<file path="src/rtl/star_motion_sequencer.sv">
// star_motion_sequencer: runs the 4-bit motion command from the star hiding
// state machine. It steps the grill stepper, drives the star actuator, and
// reports grill/star position codes and a sticky fault flag.
//
// Ports:
//   i_clk, i_rst_n          clock, asynchronous active-low reset
//   i_cmd[3:0]              {step open, step close, act hide, act show}
//   i_star_up_sw            star fully shown limit switch (async)
//   i_star_hidden_sw        star fully hidden limit switch (async)
//   o_step, o_dir           stepper pulse and direction (1 = open)
//   o_act_hide, o_act_show  actuator drives
//   o_grill_pos[1:0]        00 closed, 01 open, 10 intermediate
//   o_star_pos[1:0]         00 shown, 01 hidden, 10 intermediate
//   o_fault                 sticky fault flag
module star_motion_sequencer #(
  parameter int unsigned STEP_DIV     = 1000,
  parameter int unsigned GRILL_STEPS  = 400,
  parameter int unsigned STAR_TIMEOUT = 50000
) (
  input  logic       i_clk,
  input  logic       i_rst_n,
  input  logic [3:0] i_cmd,
  input  logic       i_star_up_sw,
  input  logic       i_star_hidden_sw,
  output logic       o_step,
  output logic       o_dir,
  output logic       o_act_hide,
  output logic       o_act_show,
  output logic [1:0] o_grill_pos,
  output logic [1:0] o_star_pos,
  output logic       o_fault
);

  localparam int unsigned CNT_W = $clog2(GRILL_STEPS + 1);
  localparam int unsigned DIV_W = $clog2(2 * STEP_DIV);
  localparam int unsigned TMO_W = $clog2(STAR_TIMEOUT + 1);

  localparam logic [CNT_W-1:0] CNT_MAX  = CNT_W'(GRILL_STEPS);
  localparam logic [DIV_W-1:0] DIV_LAST = DIV_W'(2 * STEP_DIV - 1);
  localparam logic [DIV_W-1:0] DIV_HIGH = DIV_W'(STEP_DIV);
  localparam logic [TMO_W-1:0] TMO_MAX  = TMO_W'(STAR_TIMEOUT);

  localparam logic [3:0] CMD_NONE  = 4'b0000;
  localparam logic [3:0] CMD_OPEN  = 4'b1000;
  localparam logic [3:0] CMD_CLOSE = 4'b0100;
  localparam logic [3:0] CMD_HIDE  = 4'b0010;
  localparam logic [3:0] CMD_SHOW  = 4'b0001;

  localparam logic [1:0] GRILL_CLOSED = 2'b00;
  localparam logic [1:0] GRILL_OPEN   = 2'b01;
  localparam logic [1:0] STAR_SHOWN   = 2'b00;
  localparam logic [1:0] STAR_HIDDEN  = 2'b01;
  localparam logic [1:0] POS_MID      = 2'b10;

  typedef enum logic [1:0] {
    STP_IDLE  = 2'd0,
    STP_OPEN  = 2'd1,
    STP_CLOSE = 2'd2
  } stp_state_e;

  typedef enum logic [1:0] {
    ACT_IDLE    = 2'd0,
    ACT_HIDE    = 2'd1,
    ACT_SHOW    = 2'd2,
    ACT_TIMEOUT = 2'd3
  } act_state_e;

  logic [3:0]       cmd_q, cmd_d;
  logic             up_meta_q, up_meta_d, up_sync_q, up_sync_d;
  logic             hid_meta_q, hid_meta_d, hid_sync_q, hid_sync_d;
  logic [1:0]       star_pos_q, star_pos_d;
  logic [1:0]       grill_pos_q, grill_pos_d;
  stp_state_e       stp_state_q, stp_state_d;
  logic [DIV_W-1:0] div_q, div_d;
  logic [CNT_W-1:0] count_q, count_d;
  logic             step_q, step_d;
  logic             dir_q, dir_d;
  act_state_e       act_state_q, act_state_d;
  logic [TMO_W-1:0] tmo_q, tmo_d;
  logic             act_hide_q, act_hide_d;
  logic             act_show_q, act_show_d;
  logic             fault_q, fault_d;

  logic             sw_conflict_c;
  logic             tmo_event_c;
  logic             interlock_c;
  logic             stp_req_c, act_req_c;

  // Switch synchronizers, command register and position encoding
  always_comb begin
    cmd_d         = i_cmd;
    up_meta_d     = i_star_up_sw;
    up_sync_d     = up_meta_q;
    hid_meta_d    = i_star_hidden_sw;
    hid_sync_d    = hid_meta_q;
    sw_conflict_c = up_sync_q & hid_sync_q;

    unique case ({up_sync_q, hid_sync_q})
      2'b10:   star_pos_d = STAR_SHOWN;
      2'b01:   star_pos_d = STAR_HIDDEN;
      default: star_pos_d = POS_MID;
    endcase

    if (count_q == '0) begin
      grill_pos_d = GRILL_CLOSED;
    end else if (count_q == CNT_MAX) begin
      grill_pos_d = GRILL_OPEN;
    end else begin
      grill_pos_d = POS_MID;
    end
  end

  // Stepper FSM: one step = STEP_DIV high clocks then STEP_DIV low clocks
  always_comb begin
    stp_state_d = stp_state_q;
    div_d       = div_q;
    count_d     = count_q;
    step_d      = 1'b0;
    dir_d       = dir_q;

    unique case (stp_state_q)
      STP_IDLE: begin
        div_d = '0;
        if (act_state_q == ACT_IDLE && star_pos_q != POS_MID) begin
          if (cmd_q == CMD_OPEN && count_q != CNT_MAX) begin
            stp_state_d = STP_OPEN;
            dir_d       = 1'b1;
            step_d      = 1'b1;
          end else if (cmd_q == CMD_CLOSE && count_q != '0) begin
            stp_state_d = STP_CLOSE;
            dir_d       = 1'b0;
            step_d      = 1'b1;
          end
        end
      end

      STP_OPEN, STP_CLOSE: begin
        if (cmd_q != ((stp_state_q == STP_OPEN) ? CMD_OPEN : CMD_CLOSE)) begin
          // Command withdrawn: abandon the partial step uncounted
          stp_state_d = STP_IDLE;
          div_d       = '0;
        end else if (div_q == DIV_LAST) begin
          // End of low phase: the step is complete
          div_d = '0;
          if (stp_state_q == STP_OPEN) begin
            if (count_q != CNT_MAX) begin
              count_d = count_q + CNT_W'(1);
            end
            if (count_d == CNT_MAX) begin
              stp_state_d = STP_IDLE;
            end else begin
              step_d = 1'b1;
            end
          end else begin
            if (count_q != '0) begin
              count_d = count_q - CNT_W'(1);
            end
            if (count_d == '0) begin
              stp_state_d = STP_IDLE;
            end else begin
              step_d = 1'b1;
            end
          end
        end else begin
          div_d  = div_q + DIV_W'(1);
          step_d = (div_d < DIV_HIGH);
        end
      end

      default: begin
        stp_state_d = STP_IDLE;
        div_d       = '0;
      end
    endcase
  end

  // Actuator FSM with travel timeout; tmo counts drive clocks issued so far
  always_comb begin
    act_state_d = act_state_q;
    tmo_d       = tmo_q;
    act_hide_d  = 1'b0;
    act_show_d  = 1'b0;
    tmo_event_c = 1'b0;

    unique case (act_state_q)
      ACT_IDLE: begin
        tmo_d = '0;
        if (stp_state_q == STP_IDLE && count_q == CNT_MAX && !sw_conflict_c) begin
          if (cmd_q == CMD_HIDE && star_pos_q != STAR_HIDDEN) begin
            act_state_d = ACT_HIDE;
            act_hide_d  = 1'b1;
            tmo_d       = TMO_W'(1);
          end else if (cmd_q == CMD_SHOW && star_pos_q != STAR_SHOWN) begin
            act_state_d = ACT_SHOW;
            act_show_d  = 1'b1;
            tmo_d       = TMO_W'(1);
          end
        end
      end

      ACT_HIDE: begin
        if (cmd_q != CMD_HIDE || hid_sync_q) begin
          act_state_d = ACT_IDLE;
          tmo_d       = '0;
        end else if (tmo_q == TMO_MAX) begin
          act_state_d = ACT_TIMEOUT;
          tmo_event_c = 1'b1;
        end else begin
          tmo_d      = tmo_q + TMO_W'(1);
          act_hide_d = 1'b1;
        end
      end

      ACT_SHOW: begin
        if (cmd_q != CMD_SHOW || up_sync_q) begin
          act_state_d = ACT_IDLE;
          tmo_d       = '0;
        end else if (tmo_q == TMO_MAX) begin
          act_state_d = ACT_TIMEOUT;
          tmo_event_c = 1'b1;
        end else begin
          tmo_d      = tmo_q + TMO_W'(1);
          act_show_d = 1'b1;
        end
      end

      ACT_TIMEOUT: begin
        tmo_d = '0;
        if (cmd_q == CMD_NONE) begin
          act_state_d = ACT_IDLE;
        end
      end

      default: begin
        act_state_d = ACT_IDLE;
        tmo_d       = '0;
      end
    endcase
  end

  // Interlocks and sticky fault; setting wins over clearing
  always_comb begin
    stp_req_c   = |cmd_q[3:2];
    act_req_c   = |cmd_q[1:0];
    interlock_c = (cmd_q[3] & cmd_q[2])
                | (cmd_q[1] & cmd_q[0])
                | (stp_req_c & act_req_c)
                | (act_req_c & (count_q != CNT_MAX))
                | (stp_req_c & (star_pos_q == POS_MID));

    fault_d = fault_q;
    if (interlock_c || sw_conflict_c || tmo_event_c) begin
      fault_d = 1'b1;
    end else if (cmd_q == CMD_NONE) begin
      fault_d = 1'b0;
    end
  end

  // State registers
  always_ff @(posedge i_clk or negedge i_rst_n) begin
    if (!i_rst_n) begin
      cmd_q       <= CMD_NONE;
      up_meta_q   <= 1'b0;
      up_sync_q   <= 1'b0;
      hid_meta_q  <= 1'b0;
      hid_sync_q  <= 1'b0;
      star_pos_q  <= POS_MID;
      grill_pos_q <= GRILL_CLOSED;
      stp_state_q <= STP_IDLE;
      div_q       <= '0;
      count_q     <= '0;
      step_q      <= 1'b0;
      dir_q       <= 1'b0;
      act_state_q <= ACT_IDLE;
      tmo_q       <= '0;
      act_hide_q  <= 1'b0;
      act_show_q  <= 1'b0;
      fault_q     <= 1'b0;
    end else begin
      cmd_q       <= cmd_d;
      up_meta_q   <= up_meta_d;
      up_sync_q   <= up_sync_d;
      hid_meta_q  <= hid_meta_d;
      hid_sync_q  <= hid_sync_d;
      star_pos_q  <= star_pos_d;
      grill_pos_q <= grill_pos_d;
      stp_state_q <= stp_state_d;
      div_q       <= div_d;
      count_q     <= count_d;
      step_q      <= step_d;
      dir_q       <= dir_d;
      act_state_q <= act_state_d;
      tmo_q       <= tmo_d;
      act_hide_q  <= act_hide_d;
      act_show_q  <= act_show_d;
      fault_q     <= fault_d;
    end
  end

  assign o_step      = step_q;
  assign o_dir       = dir_q;
  assign o_act_hide  = act_hide_q;
  assign o_act_show  = act_show_q;
  assign o_grill_pos = grill_pos_q;
  assign o_star_pos  = star_pos_q;
  assign o_fault     = fault_q;

endmodule

</file>
<file path="config.mk">
export PLATFORM = asap7
export DESIGN_NAME = star_motion_sequencer
export DESIGN_NICKNAME = d
export VERILOG_FILES = /design/src/rtl/star_motion_sequencer.sv
export SDC_FILE = /design/constraint.sdc
export NUM_CORES = 1
export LEC_CHECK = 0
export BUFFER_PORTS_ARGS = -buffer_cell BUFx2_ASAP7_75t_R
export CAP_MARGIN = 20
export CORE_ASPECT_RATIO = 0.6
export CORE_MARGIN = 2
export CORE_UTILIZATION = 60
export CORNER = TC
export DETAILED_ROUTE_END_ITERATION = 7
export PLACE_DENSITY = 0.8
export SETUP_SLACK_MARGIN = 20.0
export SLEW_MARGIN = 25
export SYNTH_ARGS = -nofsm -noshare
export SYNTH_HDL_FRONTEND = slang
export SYNTH_SLANG_ARGS = --single-unit
export TNS_END_PERCENT = 30
</file>
<file path="constraint.sdc">
# times in ps, capacitances in fF
create_clock -name i_clk -period 675 [get_ports i_clk]
set_input_delay 135 -clock i_clk [delete_from_list [all_inputs] [get_ports i_clk]]
set_output_delay 135 -clock i_clk [all_outputs]
set_load 1 [all_outputs]
</file>
<file path="asap7_excerpts/config.mk">
# Some lines of asap7/config.mk
# The design's config.mk overrides what is set with ?=.
export DONT_USE_CELLS          = *x1p*_ASAP7* *xp*_ASAP7*
export DONT_USE_CELLS          += SDF* ICG*
export IO_PLACER_H             ?= M4
export IO_PLACER_V             ?= M5
export MIN_ROUTING_LAYER       ?= M2
export MIN_CLK_ROUTING_LAYER   ?= M4
export MAX_ROUTING_LAYER       ?= M7
</file>
<file path="asap7_excerpts/tech.lef">
# Some lines of asap7/lef/asap7_tech_1x_201209.lef
LAYER M1
  TYPE ROUTING ;
  DIRECTION VERTICAL ;
  PITCH 0.036 ;
  WIDTH 0.018 ;
END M1
LAYER M2
  TYPE ROUTING ;
  DIRECTION HORIZONTAL ;
  WIDTH 0.018 ;
  PITCH 0.045 0.036 ;
END M2
LAYER M3
  TYPE ROUTING ;
  DIRECTION VERTICAL ;
  PITCH 0.036 ;
  WIDTH 0.018 ;
END M3
LAYER M4
  TYPE ROUTING ;
  DIRECTION HORIZONTAL ;
  PITCH 0.048 ;
  WIDTH 0.024 ;
END M4
LAYER M5
  TYPE ROUTING ;
  DIRECTION VERTICAL ;
  PITCH 0.048 ;
  WIDTH 0.024 ;
END M5
LAYER M6
  TYPE ROUTING ;
  DIRECTION HORIZONTAL ;
  PITCH 0.064 ;
  WIDTH 0.032 ;
END M6
LAYER M7
  TYPE ROUTING ;
  DIRECTION VERTICAL ;
  PITCH 0.064 ;
  WIDTH 0.032 ;
  TYPE ROUTING ;
  DIRECTION VERTICAL ;
END M7
# Some lines of asap7/lef/asap7sc7p5t_28_R_1x_220121a.lef
SITE asap7sc7p5t
  CLASS CORE ;
  SIZE 0.054 BY 0.270 ;
END asap7sc7p5t
</file>
<file path="asap7_excerpts/setRC.tcl">
# Some lines of asap7/setRC.tcl
# Resistance in kohm and capacitance in fF, per um of wire. Final timing uses extracted values instead.
set_layer_rc -layer M2 -resistance 4.62311E-02 -capacitance 1.84542E-01
set_layer_rc -layer M3 -resistance 3.63251E-02 -capacitance 1.53955E-01
set_layer_rc -layer M4 -resistance 2.03083E-02 -capacitance 1.89434E-01
set_layer_rc -layer M5 -resistance 1.93005E-02 -capacitance 1.71593E-01
set_layer_rc -layer M6 -resistance 1.18619E-02 -capacitance 1.76146E-01
set_layer_rc -layer M7 -resistance 1.25311E-02 -capacitance 1.47030E-01
set_wire_rc -signal -resistance 3.23151E-02 -capacitance 1.73323E-01
set_wire_rc -clock -resistance 5.13971E-02 -capacitance 1.44549E-01
</file>
<file path="asap7_excerpts/cells.lib">
/* Parts of the Liberty data used for synthesis and timing (excerpt, values as in the source). It
   holds, for a selection of cell families, the type with the most instances after synthesis (run
   1). It also covers part of the worst setup path after synthesis (run 1). Delay tables are given
   for some arcs of that path. Of an arc's conditions, only those that set its delay on the path are
   kept. Further tables are examples, with their first few index points only. Units and nominal
   conditions, the same in each file, are given once. Other cells, attributes and tables are
   omitted. */
/* asap7/lib/NLDM/asap7sc7p5t_INVBUF_RVT_TT_nldm_220122.lib.gz */
library (asap7sc7p5t_INVBUF_RVT_TT_nldm_211120) {
  delay_model : table_lookup;
  capacitive_load_unit (1,ff);
  leakage_power_unit : "1pW";
  time_unit : "1ps";
  voltage_unit : "1V";
  input_threshold_pct_fall : 50;
  input_threshold_pct_rise : 50;
  nom_temperature : 25;
  nom_voltage : 0.7;
  output_threshold_pct_fall : 50;
  output_threshold_pct_rise : 50;
  slew_lower_threshold_pct_fall : 10;
  slew_lower_threshold_pct_rise : 10;
  slew_upper_threshold_pct_fall : 90;
  slew_upper_threshold_pct_rise : 90;
  operating_conditions (PVT_0P7V_25C) {
    process : 1;
    temperature : 25;
    voltage : 0.7;
  }
  cell (INVx1_ASAP7_75t_R) {
    area : 0.04374;
    leakage_power () {
      value : 51.1588;
    }
    pin (Y) {
      direction : output;
      function : "!A";
      max_capacitance : 46.08;
    }
    pin (A) {
      direction : input;
      capacitance : 0.619928;
    }
  }
}
/* asap7/lib/NLDM/asap7sc7p5t_SEQ_RVT_TT_nldm_220123.lib */
library (asap7sc7p5t_SEQ_RVT_TT_nldm_220123) {
  power_lut_template (passive_power_template_7x1) {
    variable_1 : input_transition_time;
  }
  cell (DFFASRHQNx1_ASAP7_75t_R) {
    area : 0.37908;
    leakage_power () {
      value : 288.555;
    }
    pin (QN) {
      direction : output;
      function : "IQN";
      max_capacitance : 46.08;
    }
    pin (CLK) {
      direction : input;
      capacitance : 0.462899;
      internal_power () {
        when : "(!D * !RESETN * !SETN * !QN)";
        rise_power (passive_power_template_7x1) {
          index_1 ("5, 10, 20");
          values ( \
            "0.267014, 0.264108, 0.259228" \
          );
        }
      }
    }
    pin (D) {
      direction : input;
      capacitance : 0.561679;
    }
    pin (RESETN) {
      direction : input;
      capacitance : 0.73979;
    }
    pin (SETN) {
      direction : input;
      capacitance : 1.07945;
    }
    ff (IQN,IQNN) {
      clear : "!SETN";
      clocked_on : "CLK";
      next_state : "!D";
      preset : "!RESETN";
    }
  }
}
/* asap7/lib/NLDM/asap7sc7p5t_SIMPLE_RVT_TT_nldm_211120.lib.gz */
library (asap7sc7p5t_SIMPLE_RVT_TT_nldm_211120) {
  lu_table_template (delay_template_7x7_x1) {
    variable_1 : input_net_transition;
    variable_2 : total_output_net_capacitance;
  }
  power_lut_template (power_template_7x7_x1) {
    variable_1 : input_transition_time;
    variable_2 : total_output_net_capacitance;
  }
  cell (AND2x4_ASAP7_75t_R) {
    area : 0.1458;
    pin (Y) {
      direction : output;
      function : "(A * B)";
      max_capacitance : 184.32;
      timing () {
        related_pin : "B";
        timing_sense : positive_unate;
        timing_type : combinational;
        cell_rise (delay_template_7x7_x1) {
          index_1 ("5, 10, 20, 40, 80, 160, 320");
          index_2 ("2.88, 5.76, 11.52, 23.04, 46.08, 92.16, 184.32");
          values ( \
            "18.6756, 22.2682, 28.5449, 40.2857, 63.2685, 109.031, 200.424", \
            "20.1789, 23.7591, 30.0405, 41.7883, 64.7817, 110.548, 201.936", \
            "23.3771, 26.9482, 33.2286, 44.9868, 67.9941, 113.772, 205.17", \
            "28.2726, 31.9331, 38.3142, 50.109, 73.11, 118.879, 210.289", \
            "34.775, 38.4717, 44.768, 56.6828, 79.77, 125.643, 216.998", \
            "43.2358, 47.1337, 53.5716, 65.3114, 88.4222, 134.665, 225.958", \
            "53.4335, 57.8262, 64.5998, 76.3532, 99.2799, 145.099, 236.736" \
          );
        }
      }
    }
    pin (A) {
      direction : input;
      capacitance : 1.02282;
    }
    pin (B) {
      direction : input;
      capacitance : 0.986417;
    }
  }
  cell (AND3x1_ASAP7_75t_R) {
    area : 0.08748;
    leakage_power () {
      value : 100.76;
    }
    pin (Y) {
      direction : output;
      function : "(A * B * C)";
      max_capacitance : 46.08;
      internal_power () {
        related_pin : "C";
        rise_power (power_template_7x7_x1) {
          index_1 ("5, 10");
          index_2 ("0.72, 1.44");
          values ( \
            "0.0961498, 0.100344", \
            "0.092988, 0.09699" \
          );
        }
      }
    }
    pin (A) {
      direction : input;
      capacitance : 0.589755;
    }
    pin (B) {
      direction : input;
      capacitance : 0.553015;
    }
    pin (C) {
      direction : input;
      capacitance : 0.55229;
    }
  }
  cell (NAND2x1_ASAP7_75t_R) {
    area : 0.08748;
    leakage_power () {
      value : 91.2355;
    }
    pin (Y) {
      direction : output;
      function : "(!A) + (!B)";
      max_capacitance : 46.08;
    }
    pin (A) {
      direction : input;
      capacitance : 0.990183;
    }
    pin (B) {
      direction : input;
      capacitance : 0.990331;
    }
  }
  cell (OR5x1_ASAP7_75t_R) {
    area : 0.11664;
    pin (Y) {
      direction : output;
      function : "(A) + (B) + (C) + (D) + (E)";
      max_capacitance : 46.08;
      timing () {
        related_pin : "E";
        timing_sense : positive_unate;
        timing_type : combinational;
        cell_fall (delay_template_7x7_x1) {
          index_1 ("5, 10, 20, 40, 80, 160, 320");
          index_2 ("0.72, 1.44, 2.88, 5.76, 11.52, 23.04, 46.08");
          values ( \
            "45.4282, 49.9858, 57.2298, 69.0952, 89.6148, 127.793, 202.651", \
            "46.5301, 51.051, 58.3369, 70.1981, 90.7104, 128.885, 203.747", \
            "48.4148, 52.9409, 60.2208, 72.0801, 92.6114, 130.787, 205.631", \
            "51.6454, 56.1852, 63.4548, 75.3126, 95.836, 134.026, 208.878", \
            "56.4926, 61.1164, 68.4875, 80.4544, 101.062, 139.182, 214.048", \
            "62.7173, 67.5539, 75.1443, 87.3886, 108.389, 146.953, 221.826", \
            "71.0968, 76.2651, 84.3625, 97.1768, 118.579, 157.382, 232.573" \
          );
        }
      }
    }
    pin (A) {
      direction : input;
      capacitance : 0.516661;
    }
    pin (B) {
      direction : input;
      capacitance : 0.469667;
    }
    pin (C) {
      direction : input;
      capacitance : 0.468006;
    }
    pin (D) {
      direction : input;
      capacitance : 0.468636;
    }
    pin (E) {
      direction : input;
      capacitance : 0.505944;
    }
  }
  cell (XOR2x2_ASAP7_75t_R) {
    area : 0.16038;
    pin (Y) {
      direction : output;
      function : "(A * !B) + (!A * B)";
      max_capacitance : 92.16;
      timing () {
        related_pin : "B";
        timing_sense : negative_unate;
        timing_type : combinational;
        when : "A";
        cell_rise (delay_template_7x7_x1) {
          index_1 ("5, 10, 20, 40, 80, 160, 320");
          index_2 ("1.44, 2.88, 5.76, 11.52, 23.04, 46.08, 92.16");
          values ( \
            "32.5345, 36.3248, 42.84, 54.7157, 77.7193, 123.356, 214.509", \
            "34.2749, 38.0655, 44.5554, 56.4433, 79.4343, 125.095, 216.234", \
            "37.7394, 41.5295, 48.0387, 59.902, 82.9035, 128.555, 219.702", \
            "43.6157, 47.4716, 53.9766, 65.8144, 88.7999, 134.452, 225.6", \
            "52.0016, 55.7896, 62.2897, 74.1808, 97.1982, 142.854, 233.986", \
            "63.9462, 67.7605, 74.2719, 86.1931, 109.219, 154.952, 246.014", \
            "81.2097, 85.0174, 91.5746, 103.507, 126.559, 172.199, 263.328" \
          );
        }
      }
    }
    pin (A) {
      direction : input;
      capacitance : 0.920837;
    }
    pin (B) {
      direction : input;
      capacitance : 0.972031;
    }
  }
}
</file>
## Word level (Yosys, flattened, before mapping)

Cells that the tools add are included.

- Input port bits: 8
- Output and inout bits: 9
- Register bits after elaboration: 57

- $add $sub $neg: 4
- $lt $le $gt $ge: 1
- Bitwise operators: 11
- Reductions and logical operators: 28
- Equality and inequality tests: 30
- Multiplexer cells: 69

Operators with widths:

| kind | number |
|---|---|
| 9-bit 2-to-1 mux | 11 |
| 16-bit one-hot mux with 4 select lines | 1 |
| 16-bit 2-to-1 mux | 3 |
| 2-bit 2-to-1 mux | 17 |
| 11-bit 2-to-1 mux | 3 |
| 1-bit 2-to-1 mux | 26 |
| 9-bit == test (second input constant) | 2 |
| 9-bit logical NOT | 2 |
| 16-bit by 1-bit adder with 16-bit output (second input constant) | 1 |
| 16-bit == test (second input constant) | 1 |
| 11-bit by 1-bit adder with 11-bit output (second input constant) | 1 |
| 11-bit == test (second input constant) | 1 |
| 11-bit by 10-bit less-than comparator with 1-bit output (second input constant) | 1 |
| 2-bit == test (second input constant) | 5 |
| 9-bit by 1-bit adder with 9-bit output (second input constant) | 1 |
| 9-bit inequality test (second input constant) | 1 |
| 3-bit AND reduction | 3 |
| 9-bit nonzero test | 1 |
| 9-bit by 1-bit subtractor with 9-bit output (second input constant) | 1 |
| 4-bit inequality test (second input constant) | 2 |
| 1-bit one-hot mux with 2 select lines | 4 |
| 2-bit one-hot mux with 2 select lines | 2 |
| 2-bit one-hot mux with 4 select lines | 1 |
| 1-bit logical AND | 7 |
| other kinds (23) | 45 |

## Longest topological paths before layout

Gate-level depths: netlist (run 1).

- Depth after elaboration: 12
- Mapped depth: 9
- Mapped depth without buffers: 7

## Least setup slack after synthesis (run 1)

OpenSTA, ideal clock, no wires.

- Path kind: reg2reg
- Start: reg tmo_q[0]
- End: reg tmo_q[15]
- Setup slack: 278.5 ps
- Stages on the path, launching flop included: 8
- Data arrival time: 377.9 ps
- Buffers on the path: 0
- Cells stage by stage: DFFASRHQNx1 OR5x1 OR4x1 OR4x1 OR3x1 OR3x1 XOR2x2 AND2x4

- Longest elaborated chain between the ends: 4
- Elaborated cells on any way between the ends: 6
- Those cells by class: 1 x add/sub; 1 x eq/ne; 4 x mux

RTL lines:

| element | line | RTL |
|---|---|---|
| start: declaration | 79 | `logic [TMO_W-1:0] tmo_q, tmo_d;` |
| start signal: assignment | 293 | `tmo_q <= tmo_d;` |
| 16-bit by 1-bit adder with 16-bit output / 16-bit == test (equally long branches) | - |  |
| 16-bit 2-to-1 mux (*) | 205, 218 |  |
| 16-bit 2-to-1 mux, on equally long branches | 215, 202 |  |
| 16-bit one-hot mux with 4 select lines (*) | 185 | `unique case (act_state_q)` |
| named net tmo_d[15] | 79 |  |

Mark *: on every way through the listed nets, which the timed path passes. The rest lies on a longest branch.
A chain may end at the register's enable or synchronous reset.

## Worst setup path after layout (run 1)

Same ends and word-level chain as after synthesis.

## Cells and area after synthesis (run 1), for the excerpt's cell types

Instances and area:

| cell type | number | total area (um^2) |
|---|---|---|
| DFFASRHQNx1 | 57 | 21.608 |
| INVx1 | 40 | 1.750 |
| AND3x1 | 31 | 2.712 |
| NAND2x1 | 29 | 2.537 |
| XOR2x2 | 4 | 0.642 |
| OR5x1 | 4 | 0.467 |
| AND2x4 | 1 | 0.146 |
| other types (23) | 169 | 17.117 |
| total | 335 | 46.977 |

## Worst setup path after synthesis (run 1), arc by arc

OpenSTA, ideal clock, no wires.

- Path kind: reg2reg
- Clock arrival at the launching flip-flop: 0.0 ps

Arcs:

| cell type | timing arc | transitions | slew at the input (ps) | fanout | load capacitance (fF) | arc delay (ps) | arrival at the output (ps) |
|---|---|---|---|---|---|---|---|
| DFFASRHQNx1 | CLK to QN | rise to fall | 0.0 | 6 | 4.12 | 71.3 | 71.3 |
| OR5x1 | E to Y | fall to fall | 46.0 | 5 | 3.17 | 65.4 | 136.7 |
| OR4x1 | D to Y | fall to fall | 33.5 | 5 | 3.17 | 53.6 | 190.3 |
| OR4x1 | D to Y | fall to fall | 30.8 | 4 | 2.60 | 50.8 | 241.1 |
| OR3x1 | C to Y | fall to fall | 27.1 | 5 | 3.96 | 45.9 | 287.0 |
| OR3x1 | C to Y | fall to fall | 33.3 | 2 | 1.51 | 37.5 | 324.5 |
| XOR2x2 | B to Y | fall to rise | 18.0 | 1 | 0.99 | 35.8 | 360.3 |
| AND2x4 | B to Y | rise to rise | 10.9 | 1 | 0.56 | 17.6 | 377.9 |

- Data arrival time: 377.9 ps
- Required time: 656.5 ps
- Setup slack: 278.5 ps

==> flow_summary_export.csv, run 1 <==
group,metric,value,unit
timing,finalSetupViolCount,0,
floorplan,coreArea,73.5,sq um
power,vdd_drop_max,0.00103,V
grt,grt_usage,0.0625,
clock_tree,cts_setup_buffers,0,
finish,final_layout_size_suffix_gt1_frac,0.197,
worst_setup_path,reg2reg_slack,251,ps
grt,overflow,0,
power,internal_power,0.117,mW
worst_setup_path,startpoint_type,"flip-flop",
clock_tree,cts_buffers,9,
timing,fin_crit,424,ps
logic_synthesis,synth_flop_cell,"DFFASRHQNx1",
route,wl,858,um
power,combPwrFrac,0.134,
finish,diodes,0,
clock_tree,cts_tree,"built",
worst_setup_path,startpoint,"tmo_q[0]$_DFF_PN0_",
worst_setup_path,cp_max_fo,6,
floorplan,die_width,15.4,um
place,io_buffers,16,
finish,area_growth,12.7,%
logic_synthesis,synth.avg_cell_area,0.140,sq um
worst_setup_path,rr_startpoint,"tmo_q[0]$_DFF_PN0_",
floorplan,std_cell_rows,24,
finish,fin_nets,414,
route,drc,0,
floorplan,dieArea,167,sq um
place,gp_congestion,0.528,
route,wl_per_cell,1.87,um
logic_synthesis,synth_most_common_cell,"DFFASRHQNx1",
logic_synthesis,synthTopCellsByCount,"DFFASRHQNx1 (57), INVx1 (40), AND3x1 (31)",
logic_synthesis,synth_area_leader_cell,"DFFASRHQNx1",
finish,fillers,361,
logic_synthesis,synth_top_area_frac,0.460,
clock_tree,hold_buffers,0,
worst_setup_path,cp-end-kind,"flip-flop",
grt,grt_start_max_net_pins,58,
power,p_switching,0.0563,mW
clock_tree,cts_buffer_depth,2,
power,sequentialPowerShare,0.389,
run,maxCapViolCount,0,
timing,rsz0062_at_grt,"false",
timing,drv_slew,0,
floorplan,io_pins,17,
clock_tree,cts-resized-gates,0,
route,ant_nets,0,
logic_synthesis,synth.distinct_cells,30,
worst_setup_path,crit_path_end,"tmo_q[15]$_DFF_PN0_",
floorplan,die_height,10.9,um
power,p_leak,38.6,nW
route,vias,3354,
logic_synthesis,postSynthCellCount,335,
worst_setup_path,r2r.worst_path.cells,7,
clock_tree,clock_latency,61,ps
timing,fin_ws,251,ps
timing,relSlewSlack,0.439,
power,switching_share,0.325,
timing,fin_skew,3.72,ps
timing,hold_viol,0,
worst_setup_path,arrival,469,ps
place,place_ws,259,ps
floorplan,initial_core_util,0.639,
logic_synthesis,ys_seq_area_frac,0.460,
min_path,holdCritStartpoint,"hid_meta_q$_DFF_PN0_",
run_status,outcome,"finished clean",
min_path,hold-path-cell-count,1,
worst_setup_path,reg2reg_to,"tmo_q[15]$_DFF_PN0_",
logic_synthesis,ys_seq_elements,57,
clock_tree,h-tree-depth,3,
timing,timing.fmax,2.36,GHz
logic_synthesis,synth_warnings,1,
grt,grt_pass1_wl,1400,um
power,power_frac_clock,0.477,
route,drt_iter0_markers,68,
logic_synthesis,synth_area_leaders,"DFFASRHQNx1 (46%), AND3x1 (5.8%), NAND2x1 (5.4%), AO21x1 (5.0%), INVx1 (3.7%)",
worst_setup_path,cp_data_required_time,720,ps
place,dpl.hpwl,632,um
finish,regArea,21.6,sq um
logic_synthesis,netlist_area,47.0,sq um
clock_tree,clk_pin_slew,20,ps
clock_tree,cts_root_buf,"BUFx4",
route,viasPerCell,7.31,
clock_tree,clock-sinks,57,
power,power_density,3270,mW/mm^2
timing,setup_tns,0,ps
worst_setup_path,setup.worst_path.class,"flip-flop to flip-flop",
min_path,hold_class,"flip-flop to flip-flop",
timing,worstMarginPinSlew,180,ps
logic_synthesis,synth_async_sr_flop_share,1.00,
finish,multiInputGateArea,22.6,sq um
grt,grt_pass1_vias,2900,
route,drt_pass1_iterations,3,
timing,fin_crit_sh,0.628,
[stage by stage]
stage	cell area (sq um)	utilization	power [mW]	hold slack, ps	instances
floorplan	49.4	-	0.0876	46.6	391
global placement	51.1	0.696	0.0917	46.7	443
detailed placement	51.1	0.696	0.0920	47.5	443
CTS	52.9	0.720	0.173	47.0	459
global route	52.9	0.720	0.179	48.5	459
finish	52.9	0.720	0.173	46.8	459
[layout by cell type, fill, tap and decap left out, drive strengths merged]
cell	synthesis	final
AO221	4	4
AND2	13	13
AO21	27	27
AO22	2	2
BUF	13	30
DFFASRHQN	57	57
OAI21	10	10
AO32	5	5
OA221	2	2
AND5	4	4
AOI211	3	3
OA211	3	3
NAND3	2	2
NAND2	29	29
NOR2	8	8
OA21	7	7
AND3	31	31
AOI21	6	6
XOR2	4	4
INV	40	43
OR5	4	4
MAJ	2	2
XNOR2	2	2
OR2	15	15
TIEHI	1	57
OR4	10	10
AND4	16	16
OR3	15	15
[power by group through the flow]
stage          clock (mW)  combinational [mW]  sequential (mW)
6_report           0.0827              0.0232           0.0673
3_3_place_gp            0              0.0227           0.0689
2_1_floorplan           0              0.0215           0.0661
5_1_grt            0.0873              0.0245           0.0675
4_1_cts            0.0832              0.0230           0.0672
3_5_place_dp            0              0.0230           0.0690
[final cells by class]
cell class	count	share of cell area
Tap cell	48	0.0264
Clock buffer	13	0.0297
Clock inverter	3	0.00468
Inverter	40	0.0330
Multi-Input combinational cell	224	0.427
Timing Repair Buffer	17	0.0237
Tie cell	57	0.0471
Sequential cell	57	0.408
[routing by layer]
layer / track usage / routed length [um]
M2: 0.156 / 340
M3: 0.111 / 390
M4: 0.0270 / 117
M5: 0.0111 / 9
M6: 0 / 0
M7: 0 / 0
[how the worst min path moves through the flow]
stage,endpoint
floorplan,hid_sync_q$_DFF_PN0_
global placement,hid_sync_q$_DFF_PN0_
detailed placement,hid_sync_q$_DFF_PN0_
CTS,hid_sync_q$_DFF_PN0_
global route,hid_sync_q$_DFF_PN0_
finish,hid_sync_q$_DFF_PN0_
[worst max-delay path, stage by stage, from the launching register on]
cell,delay (ps)
DFFASRHQNx1,83
OR5x1,69
OR4x1,57
OR4x1,54
OR3x1,49
OR3x1,40
XOR2x2,37
AND2x4,18
[state kept, by name (all words and copies together) (netlist names), 2 cells and up]
| name | count |
|---|---|
| tmo_q | 16 |
| div_q | 11 |
| count_q | 9 |
| cmd_q | 4 |
| act_state_q | 2 |
| o_grill_pos | 2 |
| o_star_pos | 2 |
| stp_state_q | 2 |
[cells by family (layout without fill, tap and decap cells)]
group | Yosys count | count (layout) | share of synthesized area
compound gates | 69 | 69 | 0.164
simple gates | 147 | 147 | 0.291
xor+xnor | 6 | 6 | 0.0205
fa+ha+maj | 2 | 2 | 0.00559
other cells | 1 | 57 | 0.000931
flops | 57 | 57 | 0.460
buf+inv | 53 | 73 | 0.0577
No activity file was read; power rests on OpenSTA's default activity.
==> inputs of run 2 (changes only) <==
==> constraint.sdc (replaced) <==
# times in ps, capacitances in fF
create_clock -name i_clk -period 410 [get_ports i_clk]
set_input_delay 82 -clock i_clk [delete_from_list [all_inputs] [get_ports i_clk]]
set_output_delay 82 -clock i_clk [all_outputs]
set_load 1 [all_outputs]
==> run 2 against run 1 <==
Non-clock buffer count increased by 8; routed wire length rose by 0.12%; cell area is 1.3% higher; final cell count up 1.7%; sequential cell count stayed put; critical path depth is the same; critical path type unchanged; critical endpoint unchanged.
==> flow_summary_export.csv, run 2 (same netlist as run 1, synthesis figures left out) <==
group,metric,value,unit
run_status,outcome,"finished clean",
power,p_leak,40.3,nW
worst_setup_path,crit_family,"simple AND/OR/NAND/NOR gates",
grt,grt_start_max_net_pins,39,
finish,reg_top3,"tmo_q x16, div_q x11, count_q x9",
route,drc,0,
worst_setup_path,cp-end-kind,"flip-flop",
route,wl,859,um
finish,fillers,398,
timing,timing.fmax,2.61,GHz
clock_tree,clock-sinks,57,
clock_tree,clk_pin_slew,20,ps
route,wl_m3,391,um
finish,mostFrequentLayoutCells,"DFFASRHQNx1 (57), TIEHIx1 (57), INVx1 (40)",
timing,fin_skew,4.29,ps
timing,worstMarginPinSlew,181,ps
worst_setup_path,cp_max_fo,5,
route,wl_m2,317,um
grt,grt_pass1_wl,1450,um
finish,regMostFlops,"tmo_q",
finish,final_layout_size_suffix_gt1_frac,0.212,
run,maxCapViolCount,0,
floorplan,die_height,10.9,um
finish,largest_register_ffs,16,
worst_setup_path,critical_path_buf_inv_count,0,
route,dr_wl_m4,133,um
clock_tree,cts_buffers,9,
clock_tree,cts_tree,"built",
timing,relSlewSlack,0.435,
worst_setup_path,setup.worst_path.class,"flip-flop to flip-flop",
worst_setup_path,slowest_delay,70,ps
clock_tree,hold_buffers,0,
clock_tree,h-tree-depth,3,
finish,area_growth,14.2,%
grt,grt_usage,0.0651,
route,drt_pass1_iterations,4,
floorplan,initial_core_util,0.639,
floorplan,dieArea,167,sq um
floorplan,coreArea,73.5,sq um
finish,multiInputGateArea,22.6,sq um
power,vdd_drop_max,0.00144,V
floorplan,die_width,15.4,um
floorplan,io_pins,17,
worst_setup_path,arrival,428,ps
power,power_density,5330,mW/mm^2
finish,diodes,0,
route,ant_nets,0,
min_path,hold_class,"input port to flip-flop",
finish,regArea,21.6,sq um
route,viasPerCell,7.47,
worst_setup_path,cp_data_required_time,455,ps
timing,hold_viol,0,
clock_tree,cts_root_buf,"BUFx4",
finish,fin_nets,422,
grt,grt_pass1_vias,3172,
finish,final_cells,467,
timing,finalSetupViolCount,0,
timing,fin_crit_sh,0.934,
route,vias,3490,
place,io_buffers,16,
timing,setup_tns,0,ps
clock_tree,cts_buffer_depth,2,
grt,overflow,0,
worst_setup_path,path_cells,"OR5x1 > OR4x1 > OR4x1 > OR3x1 > OR3x1 > XOR2x2 > AND2x4",
timing,rsz0062_at_grt,"false",
place,gp_congestion,0.538,
place,post-place-cells,450,
place,dpl.hpwl,643,um
worst_setup_path,worst_path_max_delay_cell,"DFFASRHQNx1",
worst_setup_path,startpoint_type,"flip-flop",
clock_tree,clock_latency,63,ps
floorplan,std_cell_rows,24,
timing,drv_slew,0,
route,wl_per_cell,1.84,um
timing,fin_crit,383,ps
route,drt_iter0_markers,133,
## run 2: final cells by class
class | instances | area share
inverter | 40 | 0.0326
clock inverter | 3 | 0.00462
tap | 48 | 0.0261
sequential | 57 | 0.403
multi-input combinational | 224 | 0.422
timing repair buffer | 25 | 0.0364
tie | 57 | 0.0465
clock buffer | 13 | 0.0294
## run 2: where the power goes
group	internal [mW]	switching (mW)
logic	0.0155	0.0230
clock network	0.0734	0.0634
registers	0.103	0.00751
total	0.192	0.0939
## run 2: worst reg2reg max path, stage by stage, from the launching register on
cell and delay, ps:
DFFASRHQNx1 70, OR5x1 66, OR4x1 55, OR4x1 50
OR3x1 36, OR3x1 35, XOR2x2 37, AND2x4 18
## run 2: metal layers
layer  vias to the layer above  part of all wire  GRT usage
M1                        1280                 -          -
M2                        1923              0.37      0.156
M3                         262              0.46      0.113
M4                          25              0.15     0.0339
M5                           0             0.020     0.0174
M6                           0                 0          0
M7                           -                 0   0.000343
## run 2: worst paths after layout
| path | slack [ps] | end | cells past startpoint | startpoint |
|---|---|---|---|---|
| setup / recovery | 27 | tmo_q[15]$_DFF_PN0_ | 7 | tmo_q[4]$_DFF_PN0_ |
| hold / removal | 19 | cmd_q[1]$_DFF_PN0_ | 1 | i_cmd[1] |
| setup reg to reg | 27 | tmo_q[15]$_DFF_PN0_ | 7 | tmo_q[4]$_DFF_PN0_ |
| hold reg to reg | 47 | up_sync_q$_DFF_PN0_ | 1 | up_meta_q$_DFF_PN0_ |
| max in group asynchronous | 262 | div_q[9]$_DFF_PN0_ | 2 | i_rst_n |
| min in group asynchronous | 42 | act_state_q[0]$_DFFE_PN0P_ | 1 | i_rst_n |
## run 2: what timing repair did
item,in CTS,in global routing
resized for setup,0,0
setup buffers,0,1
setup endpoints to repair,0,1
## run 2: metrics by stage
stage	cell area, sq um	worst slack [ps]	hold WS, ps	power (mW)	util
finish	53.6	26.9	18.8	0.286	0.730
global route	53.6	21.2	13.1	0.295	0.730
CTS	53.6	24.1	18.0	0.286	0.729
detailed placement	51.7	28.7	47.2	0.152	0.704
global placement	51.7	34.1	46.6	0.151	0.704
floorplan	49.4	21.9	46.6	0.144	-
